<file path="config.mk">
export PLATFORM = asap7
export DESIGN_NAME = t16_decode_seq_flat
export DESIGN_NICKNAME = d
export VERILOG_FILES = /design/src/rtl/t16_decode_seq_if.sv /design/src/rtl/t16_decode_seq.sv /design/src/flat_wrapper.sv
export SDC_FILE = /design/constraint.sdc
export NUM_CORES = 1
export LEC_CHECK = 0
export BUFFER_PORTS_ARGS = -buffer_cell BUFx4_ASAP7_75t_R
export CAP_MARGIN = 10
export CORE_MARGIN = 1
export CORE_UTILIZATION = 47
export CORNER = TC
export DETAILED_ROUTE_END_ITERATION = 10
export PLACE_DENSITY = 0.81
export SETUP_SLACK_MARGIN = 10.0
export SLEW_MARGIN = 20
export SYNTH_ARGS = -nofsm -noshare
export SYNTH_HDL_FRONTEND = slang
export SYNTH_SLANG_ARGS = --single-unit
export TNS_END_PERCENT = 1
</file>
<file path="constraint.sdc">
# times in ps, capacitances in fF
create_clock -name clk -period 417 [get_ports clk]
set_input_delay 125.1 -clock clk [delete_from_list [all_inputs] [get_ports clk]]
set_output_delay 125.1 -clock clk [all_outputs]
set_load 5 [all_outputs]
</file>
<file path="src/rtl/t16_decode_seq_if.sv">
// ---------------------------------------------------------------------------
// t16_decode_seq_if
// Memory port between the t16q decode/sequencer and the memory system.
//   mem_req       sequencer -> memory  request, held until mem_ack
//   mem_is_fetch  sequencer -> memory  1 = instruction fetch at PC, 0 = data
//   mem_ack       memory -> sequencer  access done; ir_in valid on fetch ack
//   ir_in         memory -> sequencer  fetched 16-bit instruction word
// Modports: master (sequencer side), slave (memory side).
// ---------------------------------------------------------------------------
interface t16_decode_seq_if;
    logic        mem_req;
    logic        mem_is_fetch;
    logic        mem_ack;
    logic [15:0] ir_in;

    modport master (
        output mem_req,
        output mem_is_fetch,
        input  mem_ack,
        input  ir_in
    );

    modport slave (
        input  mem_req,
        input  mem_is_fetch,
        output mem_ack,
        output ir_in
    );
endinterface

</file>
<file path="src/rtl/t16_decode_seq.sv">
// ---------------------------------------------------------------------------
// t16_decode_seq
// Multi-cycle decode/sequencer for the t16q core. Owns the instruction
// register, issues the PC step as an ALU write-back to r15 on every fetch,
// and sequences a req/ack memory handshake with arbitrary latency.
//
// Ports:
//   clk            core clock, rising edge
//   rst            synchronous reset, active-high
//   mem            memory handshake (t16_decode_seq_if.master)
//   flags_i[3:0]   ALU flags packed {z, c, n, v}
//   alu_op_o[2:0]  ALU operation: 0 = ADD, 1..4 = op[3:1] of ALU group, 5 = LDUI
//   alu_rs1_o      source register 1 index
//   alu_rs2_o      source register 2 index
//   alu_imm_o      immediate operand (XLEN bits)
//   alu_use_imm_o  1 = ALU takes alu_imm_o instead of rs2
//   alu_rd_o       destination index (0 = discard)
//   alu_commit_o   register-file write strobe for alu_rd_o
//   mem_reg_o      data register index for LDR/STR
//   mem_w_en_o     1 = store
//   ir_o           current instruction register
//   illegal_o      one-cycle pulse on reserved opcode F
//
// Optional feature macro: T16Q_ILLEGAL_TRAP_EN
//   defined   : opcode F pulses illegal_o and parks the sequencer in HALT
//   undefined : opcode F is a NOP, illegal_o is tied low, HALT unreachable
// ---------------------------------------------------------------------------
module t16_decode_seq #(
    parameter int XLEN     = 16,
    parameter int PC_STEP  = 2,
    parameter int BR_SHIFT = 0
) (
    input  logic                  clk,
    input  logic                  rst,
    t16_decode_seq_if.master      mem,
    input  logic [3:0]            flags_i,
    output logic [2:0]            alu_op_o,
    output logic [3:0]            alu_rs1_o,
    output logic [3:0]            alu_rs2_o,
    output logic [XLEN-1:0]       alu_imm_o,
    output logic                  alu_use_imm_o,
    output logic [3:0]            alu_rd_o,
    output logic                  alu_commit_o,
    output logic [3:0]            mem_reg_o,
    output logic                  mem_w_en_o,
    output logic [15:0]           ir_o,
    output logic                  illegal_o
);

    localparam logic [2:0] ALU_ADD  = 3'd0;
    localparam logic [2:0] ALU_LDUI = 3'd5;

    typedef enum logic [1:0] {
        S_FETCH = 2'd0,
        S_EXEC  = 2'd1,
        S_HALT  = 2'd2
    } state_t;

    state_t      state_q, state_d;
    logic [15:0] ir_q, ir_d;
    // Set for the first cycle after reset so no request is raised while the
    // memory side is still recovering from an abandoned access.
    logic        boot_q;

    logic [3:0] opc, o1, o2, o3;
    assign {opc, o1, o2, o3} = ir_q;

    logic z, c, n, v;
    assign {z, c, n, v} = flags_i;

    logic cond_base, cond;
    always_comb begin
        cond_base = 1'b1;
        case (o1[3:1])
            3'd0:    cond_base = z;
            3'd1:    cond_base = c;
            3'd2:    cond_base = n;
            3'd3:    cond_base = v;
            3'd4:    cond_base = c & ~z;
            3'd5:    cond_base = (n == v);
            3'd6:    cond_base = ~z & (n == v);
            default: cond_base = 1'b1;
        endcase
    end
    assign cond = o1[0] ^ cond_base;

    logic [XLEN-1:0] imm4, imm8, br_imm;
    assign imm4   = {{(XLEN-4){1'b0}}, o3};
    assign imm8   = {{(XLEN-8){1'b0}}, o2, o3};
    assign br_imm = {{(XLEN-8){o2[3]}}, o2, o3} << BR_SHIFT;

    // ---------------- state register ----------------
    always_ff @(posedge clk) begin
        if (rst) begin
            state_q <= S_FETCH;
            ir_q    <= 16'h0000;
            boot_q  <= 1'b1;
        end else begin
            state_q <= state_d;
            ir_q    <= ir_d;
            boot_q  <= 1'b0;
        end
    end

    // ---------------- next-state logic ----------------
    always_comb begin
        state_d = state_q;
        ir_d    = ir_q;
        case (state_q)
            S_FETCH: begin
                if (!boot_q && mem.mem_ack) begin
                    ir_d    = mem.ir_in;
                    state_d = S_EXEC;
                end
            end
            S_EXEC: begin
                case (opc)
                    4'hC, 4'hD: if (mem.mem_ack) state_d = S_FETCH;
`ifdef T16Q_ILLEGAL_TRAP_EN
                    4'hF:       state_d = S_HALT;
`else
                    4'hF:       state_d = S_FETCH;
`endif
                    default:    state_d = S_FETCH;
                endcase
            end
            S_HALT:  state_d = S_HALT;
            default: state_d = S_FETCH;
        endcase
    end

    // ---------------- output logic ----------------
    always_comb begin
        alu_op_o         = ALU_ADD;
        alu_rs1_o        = 4'd0;
        alu_rs2_o        = 4'd0;
        alu_imm_o        = '0;
        alu_use_imm_o    = 1'b0;
        alu_rd_o         = 4'd0;
        alu_commit_o     = 1'b0;
        mem_reg_o        = 4'd0;
        mem_w_en_o       = 1'b0;
        illegal_o        = 1'b0;
        mem.mem_req      = 1'b0;
        mem.mem_is_fetch = 1'b0;
        if (!rst) begin
            case (state_q)
                S_FETCH: begin
                    if (!boot_q) begin
                        // PC step is written back as r15 <= r15 + PC_STEP.
                        mem.mem_req      = 1'b1;
                        mem.mem_is_fetch = 1'b1;
                        alu_rs1_o        = 4'd15;
                        alu_rd_o         = 4'd15;
                        alu_imm_o        = XLEN'(PC_STEP);
                        alu_use_imm_o    = 1'b1;
                        alu_commit_o     = mem.mem_ack;
                    end
                end
                S_EXEC: begin
                    case (opc)
                        4'hA: begin
                            alu_imm_o     = imm8;
                            alu_use_imm_o = 1'b1;
                            alu_rd_o      = o1;
                            alu_commit_o  = 1'b1;
                        end
                        4'hB: begin
                            alu_op_o      = ALU_LDUI;
                            alu_rs1_o     = o1;
                            alu_rd_o      = o1;
                            alu_imm_o     = imm8;
                            alu_use_imm_o = 1'b1;
                            alu_commit_o  = 1'b1;
                        end
                        4'hC, 4'hD: begin
                            // Address computed as rs1 + imm; rd=0 so nothing
                            // is written until the data path takes over.
                            alu_rs1_o     = o2;
                            alu_imm_o     = imm4;
                            alu_use_imm_o = 1'b1;
                            mem_reg_o     = o1;
                            mem_w_en_o    = opc[0];
                            mem.mem_req   = 1'b1;
                            alu_commit_o  = mem.mem_ack;
                        end
                        4'hE: begin
                            alu_rs1_o     = 4'd15;
                            alu_imm_o     = br_imm;
                            alu_use_imm_o = 1'b1;
                            alu_rd_o      = cond ? 4'd15 : 4'd0;
                            alu_commit_o  = 1'b1;
                        end
                        4'hF: begin
`ifdef T16Q_ILLEGAL_TRAP_EN
                            illegal_o = 1'b1;
`endif
                        end
                        default: begin
                            alu_op_o      = opc[3:1];
                            alu_rs1_o     = o2;
                            alu_rs2_o     = o3;
                            alu_rd_o      = o1;
                            alu_use_imm_o = ~opc[0];
                            alu_imm_o     = imm4;
                            alu_commit_o  = 1'b1;
                        end
                    endcase
                end
                default: ;
            endcase
        end
    end

    assign ir_o = ir_q;

endmodule

</file>
<file path="src/flat_wrapper.sv">
// flat-port wrapper written by rule: the top's interface ports become plain ports
module t16_decode_seq_flat 
#(
    parameter int XLEN     = 16,
    parameter int PC_STEP  = 2,
    parameter int BR_SHIFT = 0
)
  (clk, rst, flags_i, alu_op_o, alu_rs1_o, alu_rs2_o, alu_imm_o, alu_use_imm_o, alu_rd_o, alu_commit_o, mem_reg_o, mem_w_en_o, ir_o, illegal_o, mem_mem_req, mem_mem_is_fetch, mem_mem_ack, mem_ir_in);
  t16_decode_seq_if mem_i ();
  input  logic clk;
  input  logic rst;
  input  logic [3:0] flags_i;
  output logic [2:0] alu_op_o;
  output logic [3:0] alu_rs1_o;
  output logic [3:0] alu_rs2_o;
  output logic [XLEN-1:0] alu_imm_o;
  output logic alu_use_imm_o;
  output logic [3:0] alu_rd_o;
  output logic alu_commit_o;
  output logic [3:0] mem_reg_o;
  output logic mem_w_en_o;
  output logic [15:0] ir_o;
  output logic illegal_o;
  output wire logic [$bits(mem_i.mem_req)-1:0] mem_mem_req;
  output wire logic [$bits(mem_i.mem_is_fetch)-1:0] mem_mem_is_fetch;
  input wire logic [$bits(mem_i.mem_ack)-1:0] mem_mem_ack;
  input wire logic [$bits(mem_i.ir_in)-1:0] mem_ir_in;
  assign mem_mem_req = mem_i.mem_req;
  assign mem_mem_is_fetch = mem_i.mem_is_fetch;
  assign mem_i.mem_ack = mem_mem_ack;
  assign mem_i.ir_in = mem_ir_in;
  t16_decode_seq #(.XLEN(XLEN), .PC_STEP(PC_STEP), .BR_SHIFT(BR_SHIFT)) u_core (.clk(clk), .rst(rst), .mem(mem_i), .flags_i(flags_i), .alu_op_o(alu_op_o), .alu_rs1_o(alu_rs1_o), .alu_rs2_o(alu_rs2_o), .alu_imm_o(alu_imm_o), .alu_use_imm_o(alu_use_imm_o), .alu_rd_o(alu_rd_o), .alu_commit_o(alu_commit_o), .mem_reg_o(mem_reg_o), .mem_w_en_o(mem_w_en_o), .ir_o(ir_o), .illegal_o(illegal_o));
endmodule
</file>
==> flow_summary.toml, run 1 <==
[drt]
wl_per_cell_um = 1.741
dr.pass1.iters = 2
viasPerCell = 6.144
drt_iter0_markers = 42
num_vias = 1923
finalWirelength_um = 545
drc_errors = 0
antenna_left = 0

[synth]
syn-num-nets = 206
ys_seq_elements = 19
ys.flop_type = "DFFHQNx1"
postSynthCellCount = 183
syn_area_um2 = 20.31
yosysWarnings = 1
seq_area_frac_synth_pct = 27.28
async_reset_ff_share_pct = 0
ys_types = 28
avgSynthCellArea_um2 = 0.1110

[place]
dp_hpwl_um = 438.5
place_area_um2 = 30.12
port_buffers = 78
place.gp.congestion = 0.5046

[clock_tree]
cts_root_buf = "BUFx2"
clk_pin_slew_ps = 35
cts_tree = "done"
cts_buffers = 3
h-tree-depth = 1
clk_path_buf_depth = 2
numClockSinks = 19
clk_latency_ps = 47

[worst_setup_path]
crit_path_max_incr_delay_ps = 49
r2r_cells = 5
path_class = "in -> out"
cp_top_family = "simple AND/OR/NAND/NOR gates"
crit_path_end_kind = "output pin"
r2r-end = "u_core.ir_o[2]"
r2r_slack_ps = 173
cp_max_fo = 4
crit_required_ps = 292
reg2reg_from = "u_core.state_q[0]"
crit_slowest_cell = "OR5x1"
cp_cell_sequence = "BUFx12f > XOR2x2 > OR5x1 > AND3x4 > AND3x1 > OA21x2 > OR3x2 > BUFx6f"
startpoint_type = "primary input"
cp_num_buf_inv = 2
cp.arrival_ps = 338

[sta]
layout_min_cycle_time_ps = 462.7
finalWorstSetupSlack_ps = -45.73
slew-limit-headroom_pct = 76.25
finalSetupViolCount = 17
holdWs_ps = 62.50
fmax_mhz = 2161
slew_violations = 0
hold_viol = 0
fin_worst_skew_ps = 3.994
post-route-period-util_pct = 111.0
max_slew.worst_pin.slew_ps = 76.00
rsz0062_at_grt = "true"

[floorplan]
fp.dieW_um = 8.573
die_h_um = 8.573
start_util_pct = 47.97
pin_count = 80
rows = 24
coreArea_um2 = 42.34
die_area_um2 = 73.50

[cells_and_area]
fin_util_pct = 76.93
drive_above_1_share_pct = 58.49
final_nets = 289
n_fill_cell = 227
syn_to_final_growth_pct = 60.37
antennaDiodeCount = 0
final_cell_area_um2 = 32.57

[run]
cap_viol_max_count = 0

[pwr]
p_total_mw = 0.1576
power_density_nw_per_um2 = 4838
ir_drop_v = 0.001219
p_leak_nw = 38.68

[worst_hold_path]
whs_path_depth = 1
min_to = "u_core.state_q[1]"
worstHoldPathType = "reg -> reg"
holdCritStartpoint = "u_core.state_q[0]"

[status]
status = "finished with violations"
violations = "setup timing"

[global_routing]
grt_pass1_vias = 1855
grt-ovfl-total = 0
grt_pass1_wl_um = 889
grt_max_degree = 20
grt.total_usage_pct = 9.103
cell usage in the layout, fill, tap and decap left out, types with 3 or more instances in the layout:
master / instances
OA21x2: 9
BUFx6f: 27
OAI21x1: 6
NOR2x1: 14
OA211x2: 17
BUFx4: 51
INVx1: 18
AOI21x1: 3
BUFx12f: 3
DFFHQNx1: 19
NAND2x1: 8
INVx2: 4
OR4x1: 4
BUFx3: 21
OR3x2: 3
BUFx2: 3
AND3x1: 7
NOR2x2: 6
AO21x1: 22
where the power goes:
part / switching (mW) / total [mW] / internal, mW
clock network: 0.0176 / 0.0351 / 0.0175
logic: 0.0293 / 0.0603 / 0.0310
registers: 0.00467 / 0.0622 / 0.0575
cell usage after synthesis, types with 4 or more instances:
library cell  instances  area, um2
AO21x1               23      2.012
OA21x2                9     0.9185
AND3x1                7     0.6124
NAND2x1               8     0.6998
NOR2x1               20      1.750
INVx1                18     0.7873
OR3x1                 4     0.3499
OR4x1                 4     0.4082
DFFHQNx1             19      5.540
INVx2                 4     0.2333
OA211x2              17      1.983
OAI21x1               6     0.6998
BUFx2                22      1.604
per-stage QoR:
step	setup slack [ps]	setup TNS (ps)	std cells
4_1_cts	-45.08	-234.3	313
2_1_floorplan	-10.59	-10.59	183
3_3_place_gp	-56.48	-707.3	309
6_report	-45.73	-235.6	313
5_1_grt	-50.61	-356.4	313
3_5_place_dp	-59.38	-721.7	309
worst max path at each step:
stage | cells after the start | from | to | slack (ps)
floorplan | 6 | flags_i[0] | alu_rd_o[0] | -11
detailed placement | 8 | flags_i[0] | alu_rd_o[0] | -59
CTS | 8 | flags_i[0] | alu_rd_o[0] | -45
finish | 8 | flags_i[0] | alu_rd_o[0] | -46
global placement | 8 | flags_i[1] | alu_rd_o[0] | -56
global route | 8 | flags_i[0] | alu_rd_o[0] | -51
worst register-to-register path, stage delays in order, from the launching register on:
cell,delay [ps]
DFFHQNx1,68
AND3x1,39
BUFx3,39
NAND2x1,23
BUFx3,35
OA211x2,39
what timing repair did:
action | CTS | global route
pin swaps | 11 | 4
setup buffers | 0 | 0
hold buffers | 0 | 0
setup endpoints to repair | 37 | 35
resized for setup | 63 | 4
flip-flops by register name, indices dropped and copies added, names as in the netlist:
register / count
u_core.boot_q: 1
u_core.ir_o: 16
u_core.state_q: 2
per-layer routing:
layer	track usage [%]	routed length [um]	up-vias
M2	19.13	196	968
M3	18.10	261	133
M6	0	0	0
M7	0	0	-
M5	4.655	38	0
M4	2.304	48	45
M1	-	-	777
cell families after synthesis:
kind of cell	share of synthesized area [%]
DFF	27.28
xor gates and xnor gates	1.579
and+or+nand+nor	23.33
AOI/OAI and AO/OA	33.52
buffers and inverters	14.07
other	0.2154
layout make-up:
type,instances,area [um2],area share [%]
multi-input cells,117,12.38,38.00
repair buffers,102,11.77,36.12
flip-flops and latches,19,5.540,17.01
well taps,48,1.400,4.297
inverters,22,1.021,3.133
clock buffers,4,0.4228,1.298
tie cells,1,0.04374,0.1343
Power figures use the tool's default switching activity.
==> run 2, diff against run 1 <==
Settings changed: CORE_UTILIZATION 47 to 49, CTS_BUF_LIST set to BUFx2_ASAP7_75t_R, PLACE_DENSITY 0.81 to 0.84.
==> run 2 against run 1 <==
  * The flow still finishes with violations (setup timing)
  * Clock power decreased by 26%
  * Power fell by 7.2%
  * First-iteration DRC count down 55%
  * Via count grew 0.21%
  * Cell area is 3.4% lower
  * Sequential power barely moved
  * Hold slack better by 0.57 ps
  * Combinational power decreased by 4.3%
  * Flip-flop and latch count unchanged
  * Cell count is 2.6% lower
  * Setup slack gained 0.46 ps
  * Register-to-register slack is essentially flat
  * Critical path type unchanged
  * Critical endpoint unchanged
==> flow_summary.toml, run 2 (synthesized netlist as in run 1, its figures left out) <==
[sta]
slew_violations = 0
hold_viol = 0
layout_min_cycle_time_ps = 462.3
holdWs_ps = 63.07
finalSetupViolCount = 18
finalWorstSetupSlack_ps = -45.27
max_slew.worst_pin.slew_ps = 71.51
slew-limit-headroom_pct = 77.65
fmax_mhz = 2163
post-route-period-util_pct = 110.9
fin_worst_skew_ps = 4.302
fin_setup_tns_ps = -243.5
rsz0062_at_grt = "true"

[cells_and_area]
syn_to_final_growth_pct = 54.85
final_cell_area_um2 = 31.45
drive_above_1_share_pct = 57.14
stdcell_count = 305
multi_input_area_um2 = 12.22
n_fill_cell = 191
largest_reg_flops = 16
layout_commonest_cell = "BUFx4"
final_cell_mix = "BUFx4, AO21x1, BUFx6f"
fin_util_pct = 79.48
final_nets = 283
antennaDiodeCount = 0
seqCellArea_um2 = 5.555

[floorplan]
die_area_um2 = 71.20
pin_count = 80
start_util_pct = 51.33
die_h_um = 8.438
rows = 23
fp.dieW_um = 8.438
coreArea_um2 = 39.57

[drt]
drt_iter0_markers = 19
finalWirelength_um = 539
num_vias = 1927
antenna_left = 0
viasPerCell = 6.318
dr.pass1.iters = 2
drc_errors = 0
wl_per_cell_um = 1.767

[worst_setup_path]
cp_top_family = "simple AND/OR/NAND/NOR gates"
cp_cell_sequence = "BUFx12f > XOR2x2 > OR5x1 > AND3x4 > AND3x1 > OA21x2 > OR3x2 > BUFx6f"
cp.arrival_ps = 337
cp_max_fo = 4
crit_path_max_incr_delay_ps = 49
crit_slowest_cell = "OR5x1"
startpoint_type = "primary input"
crit_path_end_kind = "output pin"
r2r_slack_ps = 172
path_class = "in -> out"
crit_start = "flags_i[0]"
crit_required_ps = 292
reg2reg_from = "u_core.state_q[0]"
cp_num_buf_inv = 2

[clock_tree]
clk_path_buf_depth = 2
h-tree-depth = 1
numClockSinks = 19
cts_buffers = 3
cts_tree = "done"
cts_root_buf = "BUFx2"
clk_latency_ps = 46
clk_pin_slew_ps = 33

[global_routing]
grt_pass1_wl_um = 843
grt_pass1_vias = 1862
grt_max_degree = 20
grt.total_usage_pct = 9.408
grt-ovfl-total = 0

[status]
status = "finished with violations"
violations = "setup timing"

[place]
place_area_um2 = 29.42
place_ws_ps = -58.19
dp.cells = 301
place.gp.congestion = 0.5010
dp_hpwl_um = 428.3
port_buffers = 78

[pwr]
ir_drop_v = 0.001751
p_leak_nw = 36.78
p_total_mw = 0.1462
power_density_nw_per_um2 = 4649

[worst_hold_path]
holdCritStartpoint = "u_core.state_q[0]"
worstHoldPathType = "reg -> reg"

[run]
cap_viol_max_count = 0
-- run 2: worst paths after layout --
| check | end | cells after the start |
|---|---|---|
| worst max-delay path | alu_rd_o[0] | 8 |
| worst min register to register | u_core.state_q[1] | 1 |
| worst min-delay path | u_core.state_q[1] | 1 |
| worst max register to register | u_core.ir_o[11] | 5 |
-- run 2: routing by layer --
layer	wire, um	up-vias	GRT usage, %
M1	-	765	-
M2	180	976	18.36
M3	254	142	19.50
M4	69	44	4.142
M5	35	0	3.970
M6	0	0	0
M7	0	-	0
-- run 2: what timing repair did --
action | CTS | global route
setup buffers | 0 | 0
pin swaps | 12 | 2
setup endpoints to repair | 37 | 36
resized for setup | 57 | 3
hold buffers | 0 | 0
gates cloned | 0 | 0
-- run 2: area by class of cell --
| type | instances | share of cell area [%] |
|---|---|---|
| inverter | 22 | 3.245 |
| sequential | 19 | 17.66 |
| tie | 1 | 0.1391 |
| clock buffer | 4 | 0.9272 |
| timing repair buffer | 96 | 34.91 |
| multi-input combinational | 117 | 38.85 |
| tap | 46 | 4.265 |
-- run 2: worst reg2reg max path, delay by kind of cell (launching register included) --
family / cells / stage delay [ps]
compound gates: 1 / 40
buf+inv: 2 / 73
flops: 1 / 67
simple gates: 2 / 61
-- run 2: report_power, final --
part / total, mW / internal [mW] / switching [mW]
registers: 0.0624 / 0.0576 / 0.00482
clock network: 0.0261 / 0.00981 / 0.0163
logic: 0.0577 / 0.0292 / 0.0284
